## src/rtl/usr_cmd_sequencer.sv

```systemverilog
// Command sequencer for the 4-bit universal shift register.
// Accepts LOAD / shift / rotate commands over a valid-ready handshake. It drives
// the register's mode, fill and parallel-data inputs, and reads q back to
// generate the rotate fill and the serial output stream.
module usr_cmd_sequencer #(
  parameter int unsigned WIDTH = 4,
  parameter int unsigned CNT_W = 3
) (
  input  logic             clk,
  input  logic             rst,
  input  logic             cmd_valid,
  output logic             cmd_ready,
  input  logic [2:0]       cmd_op,
  input  logic [CNT_W-1:0] cmd_count,
  input  logic [WIDTH-1:0] cmd_data,
  input  logic             ser_in,
  input  logic [WIDTH-1:0] q_in,
  output logic [1:0]       usr_s,
  output logic             usr_l,
  output logic             usr_r,
  output logic [WIDTH-1:0] usr_d,
  output logic             ser_out,
  output logic             ser_out_valid,
  output logic             done,
  output logic             err
);

  localparam logic [2:0] OpLoad  = 3'b001;
  localparam logic [2:0] OpShup  = 3'b010;
  localparam logic [2:0] OpShdn  = 3'b011;
  localparam logic [2:0] OpRotup = 3'b100;
  localparam logic [2:0] OpRotdn = 3'b101;

  localparam logic [1:0] ModeHold = 2'b00;
  localparam logic [1:0] ModeUp   = 2'b01;
  localparam logic [1:0] ModeDown = 2'b10;
  localparam logic [1:0] ModeLoad = 2'b11;

  typedef enum logic [1:0] {StIdle, StLoad, StShift, StDone} state_e;

  state_e           state_q, state_d;
  logic [2:0]       op_q;
  logic [2:0]       op_nxt;
  logic [CNT_W-1:0] cnt_q;
  logic [1:0]       usr_s_q, usr_s_d;
  logic [WIDTH-1:0] usr_d_q;
  logic             accept;
  logic             cmd_is_shift;
  logic             nxt_is_up;
  logic             op_is_up;
  logic             op_is_down;

  assign cmd_ready = (state_q == StIdle) && rst;
  assign accept    = cmd_valid && cmd_ready;

  assign cmd_is_shift = (cmd_op == OpShup) || (cmd_op == OpShdn) ||
                        (cmd_op == OpRotup) || (cmd_op == OpRotdn);

  // Opcode that will be held in op_q after this edge; lets usr_s be registered
  // so it is already correct in the first cycle after accept.
  assign op_nxt    = accept ? cmd_op : op_q;
  assign nxt_is_up = (op_nxt == OpShup) || (op_nxt == OpRotup);

  assign op_is_up   = (op_q == OpShup) || (op_q == OpRotup);
  assign op_is_down = (op_q == OpShdn) || (op_q == OpRotdn);

  // State register; reset aborts any command in flight without a done pulse.
  always_ff @(posedge clk) begin
    if (!rst) begin
      state_q <= StIdle;
    end else begin
      state_q <= state_d;
    end
  end

  // Next-state logic.
  always_comb begin
    state_d = state_q;
    case (state_q)
      StIdle: begin
        if (accept) begin
          if (cmd_op == OpLoad) begin
            state_d = StLoad;
          end else if (cmd_is_shift && (cmd_count != '0)) begin
            state_d = StShift;
          end else begin
            state_d = StDone;
          end
        end
      end
      StLoad:  state_d = StDone;
      StShift: if (cnt_q == CNT_W'(1)) state_d = StDone;
      StDone:  state_d = StIdle;
      default: state_d = StIdle;
    endcase
  end

  // Registered mode select derived from the state being entered.
  always_comb begin
    usr_s_d = ModeHold;
    case (state_d)
      StLoad:  usr_s_d = ModeLoad;
      StShift: usr_s_d = nxt_is_up ? ModeUp : ModeDown;
      default: usr_s_d = ModeHold;
    endcase
  end

  // Command latch, step counter and registered register-control outputs.
  always_ff @(posedge clk) begin
    if (!rst) begin
      op_q    <= '0;
      cnt_q   <= '0;
      usr_s_q <= ModeHold;
      usr_d_q <= '0;
    end else begin
      usr_s_q <= usr_s_d;
      if (accept) begin
        op_q  <= cmd_op;
        cnt_q <= cmd_count;
        if (cmd_op == OpLoad) begin
          usr_d_q <= cmd_data;
        end
      end else if (state_q == StShift) begin
        cnt_q <= cnt_q - CNT_W'(1);
      end
    end
  end

  // Fill bits, serial stream and completion flags.
  always_comb begin
    usr_l         = 1'b0;
    usr_r         = 1'b0;
    ser_out       = 1'b0;
    ser_out_valid = 1'b0;
    if (state_q == StShift) begin
      ser_out_valid = 1'b1;
      if (op_is_up) begin
        usr_r   = (op_q == OpRotup) ? q_in[WIDTH-1] : ser_in;
        ser_out = q_in[WIDTH-1];
      end else if (op_is_down) begin
        usr_l   = (op_q == OpRotdn) ? q_in[0] : ser_in;
        ser_out = q_in[0];
      end
    end
    done = (state_q == StDone);
    // Opcodes 110/111 are consumed like NOP but flagged on completion.
    err  = (state_q == StDone) && (op_q[2:1] == 2'b11);
  end

  assign usr_s = usr_s_q;
  assign usr_d = usr_d_q;

endmodule

```

## config.mk

```make
export PLATFORM = ihp-sg13g2
export DESIGN_NAME = usr_cmd_sequencer
export DESIGN_NICKNAME = d
export VERILOG_FILES = /design/src/rtl/usr_cmd_sequencer.sv
export SDC_FILE = /design/constraint.sdc
export NUM_CORES = 1
export LEC_CHECK = 0
export ABC_CLOCK_PERIOD_IN_PS = 1500
export BUFFER_PORTS_ARGS = -buffer_cell sg13g2_buf_2
export CORE_AREA = 35 35 98 101
export CTS_BUF_LIST = sg13g2_buf_8
export DETAILED_ROUTE_END_ITERATION = 10
export DIE_AREA = 0 0 133 136
export SYNTH_ARGS = -nofsm -noshare
export SYNTH_HDL_FRONTEND = slang
export SYNTH_SLANG_ARGS = --single-unit
```

## constraint.sdc

```tcl
create_clock -name clk -period 1.5 [get_ports clk]
set_input_delay 0.15 -clock clk [delete_from_list [all_inputs] [get_ports clk]]
set_output_delay 0.15 -clock clk [all_outputs]
set_load 0.005 [all_outputs]
```

## ihp-sg13g2_excerpts/config.mk

```make
# From ihp-sg13g2/config.mk (excerpt)
# A value set with ?= is a default, which the design's own settings replace.
export DONT_USE_CELLS += \
sg13g2_lgcp_1 \
sg13g2_sighold \
sg13g2_slgcp_1 \
sg13g2_dfrbp_2
export CORE_MARGIN ?= 17.5
export PLACE_DENSITY ?= 0.65
export MIN_ROUTING_LAYER    ?= Metal2
export MAX_ROUTING_LAYER    ?= Metal5
```

## ihp-sg13g2_excerpts/tech.lef

```lef
# From ihp-sg13g2/lef/sg13g2_tech.lef (excerpt)
LAYER Metal1
  TYPE ROUTING ;
  DIRECTION HORIZONTAL ;
  PITCH 0.42 ;
  WIDTH 0.16 ;
END Metal1
LAYER Metal2
  TYPE ROUTING ;
  DIRECTION VERTICAL ;
  PITCH 0.48 ;
  WIDTH 0.20 ;
END Metal2
LAYER Metal3
  TYPE ROUTING ;
  DIRECTION HORIZONTAL ;
  PITCH 0.42 ;
  WIDTH 0.20 ;
END Metal3
LAYER Metal4
  TYPE ROUTING ;
  DIRECTION VERTICAL ;
  PITCH 0.48 ;
  WIDTH 0.20 ;
END Metal4
LAYER Metal5
  TYPE ROUTING ;
  DIRECTION HORIZONTAL ;
  PITCH 0.42 ;
  WIDTH 0.20 ;
END Metal5
# From ihp-sg13g2/lef/sg13g2_stdcell.lef (excerpt)
SITE CoreSite
  CLASS CORE ;
  SIZE 0.48 BY 3.78 ;
END CoreSite
```

## ihp-sg13g2_excerpts/setRC.tcl

```tcl
# From ihp-sg13g2/setRC.tcl (excerpt)
# Resistance in kohm and capacitance in pF, per um of wire. Final timing uses extracted values instead.
set_layer_rc -layer Metal2 -resistance 2.53519E-03 -capacitance 1.69121E-04
set_layer_rc -layer Metal3 -resistance 1.54329E-03 -capacitance 1.82832E-04
set_layer_rc -layer Metal4 -resistance 6.31424E-04 -capacitance 1.66454E-04
set_layer_rc -layer Metal5 -resistance 6.84051E-04 -capacitance 8.57431E-05
set_wire_rc -signal -resistance 2.07259E-03 -capacitance 1.73072E-04
set_wire_rc -clock -resistance 2.48603E-03 -capacitance 1.44812E-04
```

## ihp-sg13g2_excerpts/cells.lib

```liberty
/* An excerpt, not the whole library; the values are those that the flow read. It holds, for a
   selection of cell families, the type with the most instances after synthesis (run 1). Some cells
   of the worst setup path after synthesis (run 1) are included. Some of that path's arcs have their
   delay table, with only the index points near the path's slews and loads. Of an arc's conditions,
   only those that set its delay on the path are kept. Further tables are examples, with their first
   few index points only. Other cells, attributes and tables are omitted. */
/* ihp-sg13g2/lib/sg13g2_stdcell_typ_1p20V_25C.lib */
library (sg13g2_stdcell_typ_1p20V_25C) {
  delay_model : table_lookup;
  capacitive_load_unit (1,pf);
  leakage_power_unit : "1pW";
  time_unit : "1ns";
  voltage_unit : "1V";
  nom_temperature : 25;
  nom_voltage : 1.2;
  operating_conditions (sg13g2_stdcell_typ_1p20V_25C) {
    process : 1;
    temperature : 25;
    voltage : 1.2;
  }
  lu_table_template (TIMING_DELAY_7x7ds1) {
    variable_1 : input_net_transition;
    variable_2 : total_output_net_capacitance;
  }
  power_lut_template (passive_POWER_7x1ds1) {
    variable_1 : input_transition_time;
  }
  cell (sg13g2_a221oi_1) {
    area : 14.5152;
    pin (Y) {
      direction : "output";
      function : "!((A1*A2)+(B1*B2)+C1)";
      max_capacitance : 0.3;
      timing () {
        related_pin : "B2";
        timing_sense : negative_unate;
        timing_type : combinational;
        when : "(A1 * !A2 * B1 * !C1)";
        cell_fall (TIMING_DELAY_7x7ds1) {
          index_1 ("0.0186, 0.0966");
          index_2 ("0.001, 0.0234");
          values ( \
            "0.0498867, 0.144557", \
            "0.0800068, 0.18212" \
          );
        }
      }
    }
    pin (A1) {
      direction : "input";
      capacitance : 0.00296655;
    }
    pin (A2) {
      direction : "input";
      capacitance : 0.00300247;
    }
    pin (B1) {
      direction : "input";
      capacitance : 0.00292453;
    }
    pin (B2) {
      direction : "input";
      capacitance : 0.00302059;
    }
    pin (C1) {
      direction : "input";
      capacitance : 0.0028559;
    }
  }
  cell (sg13g2_and2_1) {
    area : 9.072;
    cell_leakage_power : 137.61;
    pin (X) {
      direction : "output";
      function : "(A*B)";
      max_capacitance : 0.3;
    }
    pin (A) {
      direction : "input";
      capacitance : 0.00254256;
    }
    pin (B) {
      direction : "input";
      capacitance : 0.00253612;
    }
  }
  cell (sg13g2_and3_1) {
    area : 12.7008;
    pin (X) {
      direction : "output";
      function : "(A*B*C)";
      max_capacitance : 0.3;
      timing () {
        related_pin : "C";
        timing_sense : positive_unate;
        timing_type : combinational;
        cell_rise (TIMING_DELAY_7x7ds1) {
          index_1 ("0.0186, 0.0966, 0.174");
          index_2 ("0.001, 0.0234");
          values ( \
            "0.102966, 0.178324", \
            "0.132, 0.208011", \
            "0.152779, 0.230248" \
          );
        }
      }
    }
    pin (A) {
      direction : "input";
      capacitance : 0.00253572;
    }
    pin (B) {
      direction : "input";
      capacitance : 0.00251441;
    }
    pin (C) {
      direction : "input";
      capacitance : 0.00252248;
    }
  }
  cell (sg13g2_buf_4) {
    area : 14.5152;
    pin (X) {
      direction : "output";
      function : "A";
      max_capacitance : 1.2;
      timing () {
        related_pin : "A";
        timing_sense : positive_unate;
        timing_type : combinational;
        cell_rise (TIMING_DELAY_7x7ds1) {
          index_1 ("0.0186, 0.0966");
          index_2 ("0.001, 0.0936");
          values ( \
            "0.0708627, 0.146472", \
            "0.112562, 0.189354" \
          );
        }
      }
    }
    pin (A) {
      direction : "input";
      capacitance : 0.00370215;
    }
  }
  cell (sg13g2_dfrbpq_1) {
    area : 48.9888;
    cell_leakage_power : 510.516;
    pin (Q) {
      direction : "output";
      function : "IQ";
      max_capacitance : 0.3;
    }
    pin (CLK) {
      direction : "input";
      capacitance : 0.00276968;
      internal_power () {
        rise_power (passive_POWER_7x1ds1) {
          index_1 ("0.0186, 0.0966, 0.174");
          values ( \
            "0.0110468, 0.0106605, 0.0106869" \
          );
        }
      }
    }
    pin (D) {
      direction : "input";
      capacitance : 0.00141962;
    }
    pin (RESET_B) {
      direction : "input";
      capacitance : 0.00508666;
    }
    ff (IQ,IQN) {
      clear : "RESET_B'";
      clocked_on : "CLK";
      next_state : "D";
    }
  }
  cell (sg13g2_mux2_1) {
    area : 18.144;
    cell_leakage_power : 246.339;
    pin (X) {
      direction : "output";
      function : "(!S*A0)+(S*A1)";
      max_capacitance : 0.3;
      timing () {
        related_pin : "S";
        timing_sense : negative_unate;
        timing_type : combinational;
        when : "(A0 * !A1)";
        cell_fall (TIMING_DELAY_7x7ds1) {
          index_1 ("0.0966, 0.174");
          index_2 ("0.001, 0.0234, 0.039");
          values ( \
            "0.171992, 0.237997, 0.274246", \
            "0.193266, 0.259153, 0.295551" \
          );
        }
      }
    }
    pin (A0) {
      direction : "input";
      capacitance : 0.00278055;
    }
    pin (A1) {
      direction : "input";
      capacitance : 0.00288461;
    }
    pin (S) {
      direction : "input";
      capacitance : 0.00505031;
    }
  }
  cell (sg13g2_nand2_1) {
    area : 7.2576;
    cell_leakage_power : 81.2456;
    pin (Y) {
      direction : "output";
      function : "!(A*B)";
      max_capacitance : 0.3;
    }
    pin (A) {
      direction : "input";
      capacitance : 0.00288593;
    }
    pin (B) {
      direction : "input";
      capacitance : 0.00297812;
    }
  }
  cell (sg13g2_nor2_1) {
    area : 7.2576;
    cell_leakage_power : 82.9235;
    pin (Y) {
      direction : "output";
      function : "!(A+B)";
      max_capacitance : 0.3;
      timing () {
        related_pin : "A";
        timing_sense : negative_unate;
        timing_type : combinational;
        cell_rise (TIMING_DELAY_7x7ds1) {
          index_1 ("0.0186, 0.0966");
          index_2 ("0.001, 0.0234");
          values ( \
            "0.0419479, 0.172917", \
            "0.0656106, 0.20404" \
          );
        }
      }
    }
    pin (A) {
      direction : "input";
      capacitance : 0.00304068;
    }
    pin (B) {
      direction : "input";
      capacitance : 0.00291906;
    }
  }
}
```

* Cells and area after synthesis (run 1), for the excerpt's cell types
** Instances and area
- dfrbpq_1 :: number 14, total area 685.8 µm²
- nor2_1 :: number 10, total area 72.6 µm²
- and2_1 :: number 9, total area 81.6 µm²
- nand2_1 :: number 6, total area 43.5 µm²
- mux2_1 :: number 5, total area 90.7 µm²
- a221oi_1 :: number 3, total area 43.5 µm²
- buf_4 :: number 2, total area 29.0 µm²
- and3_1 :: number 2, total area 25.4 µm²
- types not in the excerpt (18) :: number 38, total area 371.9 µm²
- total :: number 89, total area 1444.2 µm²

* Cell delays on the worst setup path before layout (run 1)
OpenSTA, ideal clock, no wires.
** Launch
- Path kind :: flip-flop to flip-flop
- Clock arrival at the launching flip-flop :: 0.0000 ns
** Arc by arc
- dfrbpq_1 :: pins CLK->Q, edge in and out rise->fall, input transition 0.0000 ns, output load 0.0140 pF, cell delay 0.1771 ns, arrival at the output 0.1771 ns
- nor2_1 :: pins A->Y, edge in and out fall->rise, input transition 0.0517 ns, output load 0.0083 pF, cell delay 0.0955 ns, arrival at the output 0.2726 ns
- and3_1 :: pins C->X, edge in and out rise->rise, input transition 0.0889 ns, output load 0.0039 pF, cell delay 0.1388 ns, arrival at the output 0.4114 ns
- buf_4 :: pins A->X, edge in and out rise->rise, input transition 0.0360 ns, output load 0.0250 pF, cell delay 0.0998 ns, arrival at the output 0.5112 ns
- a221oi_1 :: pins B2->Y, edge in and out rise->fall, input transition 0.0425 ns, output load 0.0163 pF, cell delay 0.1252 ns, arrival at the output 0.6365 ns
- nor2_2 :: pins B->Y, edge in and out fall->rise, input transition 0.1389 ns, output load 0.0227 pF, cell delay 0.1457 ns, arrival at the output 0.7822 ns
- mux2_1 :: pins S->X, edge in and out rise->fall, input transition 0.1265 ns, output load 0.0014 pF, cell delay 0.1815 ns, arrival at the output 0.9637 ns
** End of the path
- Data arrival time :: 0.9637 ns
- Data required time :: 1.3784 ns
- Path slack :: 0.4148 ns

==> results.sh, run 1 <==
export IMPL_outcome="complete, no violations"
export IMPL_overflow=0
export IMPL_io_pins=31
export IMPL_worst_slew_pin_slew_ns=0.323
export IMPL_ant_nets=0
export IMPL_drive_above_1_share=0.258
export IMPL_grt_pass1_wl_um=4800
export IMPL_rows=16
export IMPL_avgSynthCellArea_um2=16.2
export IMPL_cap_viol_max_count=0
export IMPL_antenna_found_initial=0
export IMPL_critical_path_top_delay_family="simple AND/OR/NAND/NOR gates"
export IMPL_wl_per_cell_um=24.3
export IMPL_grt_pass1_vias=691
export IMPL_synth_cell_types=26
export IMPL_final_cells=132
export IMPL_clk_path_buf_depth=2
export IMPL_initial_core_util=0.380
export IMPL_r2r_cells=5
export IMPL_worst_path_max_delay_cell="and3_1"
export IMPL_nWellTaps=0
export IMPL_place_ws_ns=0.235
export IMPL_cp_endpoint="usr_d[3]"
export IMPL_syn_area_um2=1440
export IMPL_diodes=0
export IMPL_vias=678
export IMPL_post_route_period_util=0.838
export IMPL_grt_usage=0.0251
export IMPL_hold_class="in -> reg"
export IMPL_path_clk_slew_ns=0.03
export IMPL_ctsResizeCount=0
export IMPL_viasPerCell=5.14
export IMPL_synth_top_area_frac=0.475
export IMPL_crit_fanout=8
export IMPL_rsz0062_at_grt="false"
export IMPL_firstDrtPassIters=4
export IMPL_cp_start_kind="flip-flop"
export IMPL_totalWireLength_um=3210
export IMPL_drt_iter0_drc=16
export IMPL_place_area_um2=1770
export IMPL_p_leak_nw=130
export IMPL_drc=0
export IMPL_dieArea_um2=18100
export IMPL_syn_inst=89
export IMPL_htreeDepth=1
export IMPL_yosys_area_top_type="dfrbpq_1"
export IMPL_portBuffers=28
export IMPL_crit_path_end_kind="flip-flop"
export IMPL_place_gp_congestion=0.456
export IMPL_synth_area_top_cells="dfrbpq_1, mux2_1, and2_1"
export IMPL_fanout_violations=0
export IMPL_reg2reg_from="state_q[1]"
export IMPL_synth_main_ff_cell="dfrbpq_1"
export IMPL_slowest_delay_ns=0.25
export IMPL_clock_fmax_mhz=795
export IMPL_die_h_um=136
export IMPL_power_density_nw_per_um2=548
export IMPL_fin_skew_ns=0.00167
export IMPL_r2r_end="usr_d[3]"
export IMPL_crit_arrival_ns=1.27
export IMPL_hold_buffers=0
export IMPL_crit_buf_inv=0
export IMPL_insertion_delay_ns=0.13
export IMPL_cp_cell_sequence="nor2_1, and3_1, a221oi_1, nor2_2, mux2_1"
export IMPL_synthToLayoutAreaGrowth_pct=27.4
export IMPL_setup_slack_ns=0.243
export IMPL_final_setup_tns_ns=0
export IMPL_slew_viol_final=0
export IMPL_post_cts_repair_setup_buffers=0
export IMPL_ys_warn_count=1
export IMPL_cts_root_buf="buf_8"
export IMPL_critical_path_startpoint="state_q[1]"
export IMPL_core_area_um2=3800
export IMPL_numCtsBuffers=3
export IMPL_die_x_um=133
export IMPL_rrSetupSlack_ns=0.24
export IMPL_dp_hpwl_um=2740
export IMPL_cts_tree="done"
export IMPL_grt_max_degree=9
export IMPL_required_ns=1.51
export IMPL_relSlewSlack=0.871
export IMPL_final_area_um2=1840
export IMPL_ir_worst_vdd_mv=2.81
export IMPL_clock_sinks=14
export IMPL_nets=152
export IMPL_finalHoldViolCount=0
export IMPL_critical_path_class="reg -> reg"
export IMPL_setup_viol=0
export IMPL_period_needed_ns=1.26
export IMPL_dp_cells=129
export IMPL_ys_seq_area_frac=0.475
export IMPL_ys_seq_elements=14
export IMPL_cp_depth=5
[area by class of cell]
cell class              instances  area, um2
clock buffers                   3       70.8
fillers                       241       1960
inverters                       4       27.2
multi-input cells              67        686
flip-flops and latches         14        686
tie cells                      14        102
repair buffers                 30        269
[layout by cell type (no fill, tap or decap)]
cell type  netlist  routed
or2_1            1       1
nor2_2           1       1
nand4_1          1       1
a221oi_1         3       3
tiehi            1      14
buf_8            0       3
xor2_1           1       1
inv_1            3       3
and2_1           9       9
a22oi_1          2       2
nand2b_1         1       1
a21oi_1          4       4
nand2_1          6       6
nand3_1          1       1
mux2_1           5       5
nor3_1           8       8
o21ai_1          3       3
inv_4            1       1
nor2_1          10      10
and3_1           2       2
buf_1            0       2
a21o_1           1       1
nor2b_1          4       4
xnor2_1          3       3
dfrbpq_1        14      14
nand2b_2         1       1
buf_2            1      28
[per-layer routing]
layer | vias up | wire length [um] | track usage
Metal1 | 389 | - | -
Metal2 | 279 | 2070 | 0.0733
Metal3 | 10 | 1080 | 0.0322
Metal4 | 0 | 58 | 0
Metal5 | - | 0 | 0
[synthesized netlist by cell type (2+ instances only)]
library cell  instances
nor2_1               10
a221oi_1              3
nor3_1                8
and2_1                9
and3_1                2
nor2b_1               4
a21oi_1               4
a22oi_1               2
buf_4                 2
inv_1                 3
dfrbpq_1             14
nand2_1               6
xnor2_1               3
mux2_1                5
o21ai_1               3
[through the flow]
| stage | utilization | power (mW) | hold WS [ns] |
|---|---|---|---|
| after floorplan | - | 0.719 | 0.256 |
| after global placement | 0.465 | 0.784 | 0.333 |
| after detailed placement | 0.465 | 0.788 | 0.341 |
| after CTS | 0.484 | 1.02 | 0.206 |
| after global routing | 0.484 | 1.06 | 0.209 |
| final | 0.484 | 1.01 | 0.211 |
[worst reg2reg max path, delay by kind of cell, from the launching register on]
kind            cells  stage delay (ns)
flops               1             0.20
compound gates      1             0.19
mux                 1             0.19
simple gates        3             0.56
[state kept, by name (all words and copies together), names as in the netlist]
signal   cells
usr_d        4
usr_s        2
op_q         3
cnt_q        3
state_q      2
[cell families (layout without fill, tap and decap cells)]
group	Yosys count	count (layout)	synth area share
and+or+nand+nor	45	45	0.274
DFF	14	14	0.475
AOI/OAI and AO/OA	13	13	0.0979
buffers and inverters	7	37	0.0452
muxes	5	5	0.0628
xor gates and xnor gates	4	4	0.0402
other	1	14	0.00503
[how the worst min path moves through the flow]
stage | from | to | depth (start not counted)
after floorplan | cmd_op[0] | op_q[0] | 2
after global placement | op_q[0] | op_q[0] | 2
after detailed placement | cmd_data[2] | usr_d[2] | 2
after CTS | cmd_data[2] | usr_d[2] | 2
after global routing | cmd_data[0] | usr_d[0] | 2
final | cmd_op[0] | op_q[0] | 3
[power breakdown]
group          internal [mW]  switching [mW]
combinational         0.0926          0.0862
sequential             0.579          0.0210
clock                  0.148          0.0822
Power figures use the tool's default switching activity.
==> run 2, diff against run 1 <==
--- a/config.mk
+++ b/config.mk
@@ -5,7 +5,7 @@
 export SDC_FILE = /design/constraint.sdc
 export NUM_CORES = 1
 export LEC_CHECK = 0
-export ABC_CLOCK_PERIOD_IN_PS = 1500
+export ABC_CLOCK_PERIOD_IN_PS = 1100
 export BUFFER_PORTS_ARGS = -buffer_cell sg13g2_buf_2
 export CORE_AREA = 35 35 98 101
 export CTS_BUF_LIST = sg13g2_buf_8
==> constraint.sdc (replaced) <==
create_clock -name clk -period 1.1 [get_ports clk]
set_input_delay 0.11 -clock clk [delete_from_list [all_inputs] [get_ports clk]]
set_output_delay 0.11 -clock clk [all_outputs]
set_load 0.005 [all_outputs]
==> results.sh, run 2 (synthesis gave the netlist of run 1 again) <==
export IMPL_outcome="complete, no violations"
export IMPL_mostFrequentLayoutCell="buf_2"
export IMPL_wl_per_cell_um=24.6
export IMPL_core_area_um2=3800
export IMPL_io_pins=31
export IMPL_htreeDepth=1
export IMPL_hold_buffers=0
export IMPL_crit_arrival_ns=1.08
export IMPL_numCtsBuffers=3
export IMPL_nets=158
export IMPL_ir_worst_vdd_mv=3.49
export IMPL_crit_buf_inv=2
export IMPL_slowest_delay_ns=0.23
export IMPL_finalHoldViolCount=0
export IMPL_post_route_period_util=0.979
export IMPL_power_density_nw_per_um2=742
export IMPL_rsz0062_at_grt="true"
export IMPL_ant_nets=0
export IMPL_clk_path_buf_depth=2
export IMPL_die_h_um=136
export IMPL_drc=0
export IMPL_cts_tree="done"
export IMPL_critical_path_class="reg -> reg"
export IMPL_initial_core_util=0.380
export IMPL_cp_start_kind="flip-flop"
export IMPL_clock_sinks=14
export IMPL_place_area_um2=1810
export IMPL_drt_iter0_drc=22
export IMPL_viasPerCell=5.15
export IMPL_worst_path_max_delay_cell="a221oi_1"
export IMPL_wl_metal3_um=1160
export IMPL_fanout_violations=0
export IMPL_setup_viol=0
export IMPL_cts_root_buf="buf_8"
export IMPL_cp_cell_sequence="nand2b_2, inv_4, and2_1, a221oi_1, buf_2, nand4_1, nand2b_1"
export IMPL_place_gp_congestion=0.453
export IMPL_crit_path_end_kind="flip-flop"
export IMPL_grt_max_degree=9
export IMPL_overflow=0
export IMPL_cap_viol_max_count=0
export IMPL_worst_slew_pin_slew_ns=0.231
export IMPL_total_power_mw=1.40
export IMPL_die_x_um=133
export IMPL_firstDrtPassIters=4
export IMPL_synthToLayoutAreaGrowth_pct=31.0
export IMPL_antenna_found_initial=0
export IMPL_relSlewSlack=0.908
export IMPL_slew_viol_final=0
export IMPL_diodes=0
export IMPL_p_leak_nw=128
export IMPL_largest_reg_flops=4
export IMPL_nWellTaps=0
export IMPL_insertion_delay_ns=0.13
export IMPL_portBuffers=28
export IMPL_drive_above_1_share=0.275
export IMPL_fillCellCount=229
export IMPL_metal2Wirelength_um=2210
export IMPL_dp_hpwl_um=2880
export IMPL_final_util=0.498
export IMPL_path_clk_slew_ns=0.03
export IMPL_dieArea_um2=18100
export IMPL_layout_common_cells="buf_2, tiehi, dfrbpq_1"
export IMPL_rows=16
export IMPL_crit_fanout=4
export IMPL_final_area_um2=1890
export IMPL_grt_usage=0.0247
export IMPL_grt_pass1_vias=690
export IMPL_grt_pass1_wl_um=4870
export IMPL_vias=711
export IMPL_wl_metal4_um=32
export IMPL_totalWireLength_um=3400
export IMPL_fin_skew_ns=0.00381
export IMPL_required_ns=1.11
export IMPL_period_needed_ns=1.08
export IMPL_critical_path_top_delay_family="simple AND/OR/NAND/NOR gates"
export IMPL_hold_class="in -> reg"
export IMPL_clock_fmax_mhz=929
run 2: changes by cell type in the layout (fill, tap and decap cells not counted):
cell and change:
dfrbpq_2 +1, dfrbpq_1 -1, buf_1 +4, nor2_1 -1, buf_2 +2, nor2_2 +1
run 2: area by class of cell:
type / count / area [um2] / share of cell area
clock buffer: 3 / 70.8 / 0.0374
timing repair buffer: 36 / 316 / 0.167
tie: 14 / 102 / 0.0537
multi-input combinational: 67 / 689 / 0.364
inverter: 4 / 27.2 / 0.0144
sequential: 14 / 688 / 0.363
run 2: through the flow:
stage	setup TNS [ns]	instances	hold slack, ns	setup slack [ns]
final	0	138	0.171	0.0232
after global routing	-0.125	138	0.180	-0.0379
after CTS	0	137	0.168	0.00930
after detailed placement	0	134	0.300	0.0137
after global placement	0	134	0.300	0.0494
after floorplan	0	102	0.216	0.0147
run 2: worst paths after layout:
| kind | start | cells after the start | end | slack [ns] |
|---|---|---|---|---|
| worst max register to register | state_q[0] | 7 | usr_s[0] | 0.02 |
| worst max-delay path | state_q[0] | 7 | usr_s[0] | 0.02 |
| worst min-delay path | cmd_op[0] | 3 | op_q[0] | 0.17 |
| worst min register to register | op_q[0] | 2 | op_q[0] | 0.35 |
run 2: tightest hold or removal path, cell delays in order:
cell and delay [ns]:
buf_2 0.07, nand2_1 0.03, a21oi_1 0.05
run 2: per-layer routing:
| metal | global-route usage | part of all wire | vias to the layer above |
|---|---|---|---|
| Metal5 | 0 | 0 | - |
| Metal4 | 0 | 0.0094 | 0 |
| Metal3 | 0.0328 | 0.34 | 10 |
| Metal2 | 0.0705 | 0.65 | 305 |
| Metal1 | - | - | 396 |
run 2: repair_timing:
action                                  in CTS  in global routing
gates resized for setup                      2                  1
setup buffers                                0                  1
endpoints found under the setup margin       1                  6
pin swaps                                    1                  2
run 2: where the power goes:
| part | total (mW) | switching [mW] | internal [mW] |
|---|---|---|---|
| clock network | 0.320 | 0.119 | 0.201 |
| registers | 0.819 | 0.0295 | 0.790 |
| logic | 0.264 | 0.126 | 0.138 |
| total | 1.40 | 0.274 | 1.13 |
==> run 3, diff against run 2 <==
--- a/config.mk
+++ b/config.mk
@@ -11,6 +11,7 @@
 export CTS_BUF_LIST = sg13g2_buf_8
 export DETAILED_ROUTE_END_ITERATION = 10
 export DIE_AREA = 0 0 133 136
+export RECOVER_POWER = 25
 export SYNTH_ARGS = -nofsm -noshare
 export SYNTH_HDL_FRONTEND = slang
 export SYNTH_SLANG_ARGS = --single-unit
==> results.sh, run 3 (synthesis gave the netlist of run 1 again) <==
export IMPL_cap_viol_max_count=0
export IMPL_fin_skew_ns=0.00419
export IMPL_fillCellCount=228
export IMPL_grt_usage=0.0247
export IMPL_largest_reg_flops=4
export IMPL_switching_share=0.196
export IMPL_insertion_delay_ns=0.13
export IMPL_drt_iter0_drc=20
export IMPL_outcome="complete, no violations"
export IMPL_relSlewSlack=0.907
export IMPL_crit_path_end_kind="flip-flop"
export IMPL_final_setup_tns_ns=0
export IMPL_crit_arrival_ns=1.08
export IMPL_place_gp_congestion=0.453
export IMPL_drive_above_1_share=0.239
export IMPL_overflow=0
export IMPL_slowest_delay_ns=0.23
export IMPL_clk_path_buf_depth=2
export IMPL_p_leak_nw=129
export IMPL_crit_fanout=4
export IMPL_final_util=0.495
export IMPL_vias=718
export IMPL_io_pins=31
export IMPL_period_needed_ns=1.08
export IMPL_path_clk_slew_ns=0.03
export IMPL_die_h_um=136
export IMPL_dp_cells=134
export IMPL_mostFrequentLayoutCell="buf_2"
export IMPL_initial_core_util=0.380
export IMPL_totalWireLength_um=3380
export IMPL_firstDrtPassIters=4
export IMPL_rsz0062_at_grt="true"
export IMPL_ir_worst_vdd_mv=3.49
export IMPL_portBuffers=28
export IMPL_grt_pass1_wl_um=4870
export IMPL_power_density_nw_per_um2=742
export IMPL_seqPwrFrac=0.586
export IMPL_hold_class="in -> reg"
export IMPL_cts_root_buf="buf_8"
export IMPL_numCtsBuffers=3
export IMPL_nWellTaps=0
export IMPL_antenna_found_initial=0
export IMPL_clock_fmax_mhz=928
export IMPL_setup_slack_ns=0.0220
export IMPL_worst_slew_pin_slew_ns=0.232
export IMPL_power_frac_comb=0.184
export IMPL_p_sw_mw=0.274
export IMPL_place_ws_ns=0.0137
export IMPL_rows=16
export IMPL_viasPerCell=5.20
export IMPL_synthToLayoutAreaGrowth_pct=30.4
export IMPL_wl_per_cell_um=24.5
export IMPL_layout_common_cells="buf_2, tiehi, dfrbpq_1"
export IMPL_critical_path_top_delay_family="simple AND/OR/NAND/NOR gates"
export IMPL_htreeDepth=1
export IMPL_hold_buffers=0
export IMPL_slew_viol_final=0
export IMPL_core_area_um2=3800
export IMPL_nets=158
export IMPL_setup_viol=0
export IMPL_final_cells=138
export IMPL_grt_max_degree=9
export IMPL_internal_power_mw=1.12
export IMPL_cp_cell_sequence="nand2b_2, inv_4, and2_1, a221oi_1, buf_2, nand4_1, nand2b_1"
export IMPL_die_x_um=133
export IMPL_required_ns=1.11
export IMPL_cp_start_kind="flip-flop"
export IMPL_crit_buf_inv=2
export IMPL_p_clk_frac=0.230
export IMPL_dieArea_um2=18100
export IMPL_clock_sinks=14
export IMPL_ant_nets=0
export IMPL_grt_pass1_vias=690
export IMPL_post_route_period_util=0.980
export IMPL_diodes=0
export IMPL_fanout_violations=0
export IMPL_finalHoldViolCount=0
export IMPL_drc=0
export IMPL_cts_tree="done"
export IMPL_worst_path_max_delay_cell="a221oi_1"
export IMPL_critical_path_class="reg -> reg"
export IMPL_dp_hpwl_um=2880
## run 3: cell count changes in the layout (fill, tap and decap cells not counted)
cell,change
buf_2,-5
buf_1,+5
## run 3: area by class of cell
type / count / area, um2 / share of cell area
Multi-Input combinational cell: 67 / 689 / 0.366
Clock buffer: 3 / 70.8 / 0.0376
Sequential cell: 14 / 688 / 0.365
Tie cell: 14 / 102 / 0.0539
Timing Repair Buffer: 36 / 307 / 0.163
Inverter: 4 / 27.2 / 0.0145
## run 3: worst min-delay path, cell delays in order
cell	delay, ns
buf_2	0.07
nand2_1	0.03
a21oi_1	0.05
## run 3: final timing paths
kind / startpoint / to / slack [ns] / cells after the start
worst min register to register: op_q[0] / op_q[0] / 0.35 / 2
worst max-delay path: state_q[0] / usr_s[0] / 0.02 / 7
worst min-delay path: cmd_op[0] / op_q[0] / 0.17 / 3
worst max register to register: state_q[0] / usr_s[0] / 0.02 / 7
## run 3: routing by layer
layer   share of wire  vias up  track usage  wire [um]
Metal1              -      397            -          -
Metal2           0.65      309       0.0705       2190
Metal3           0.34       12       0.0328       1160
Metal4          0.012        0            0         39
Metal5              0        -            0          0
## run 3: repair_timing
item | in CTS | in global routing
setup buffers | 0 | 1
pin swaps | 1 | 2
setup endpoints to repair | 1 | 6
resized for setup | 2 | 1
## run 3: power groups by stage
| stage | Clock [mW] | Combinational (mW) | Sequential (mW) |
|---|---|---|---|
| global placement | 0 | 0.258 | 0.824 |
| global route | 0.345 | 0.287 | 0.824 |
| CTS | 0.329 | 0.266 | 0.820 |
| floorplan | 0 | 0.160 | 0.820 |
| finish | 0.322 | 0.257 | 0.819 |
| detailed placement | 0 | 0.262 | 0.826 |
## run 3: metrics by stage
| stage | cell area, um2 | total power [mW] | hold WS, ns |
|---|---|---|---|
| CTS | 1880 | 1.41 | 0.168 |
| finish | 1880 | 1.40 | 0.171 |
| floorplan | 1540 | 0.981 | 0.216 |
| global placement | 1810 | 1.08 | 0.300 |
| detailed placement | 1810 | 1.09 | 0.300 |
| global route | 1880 | 1.46 | 0.180 |
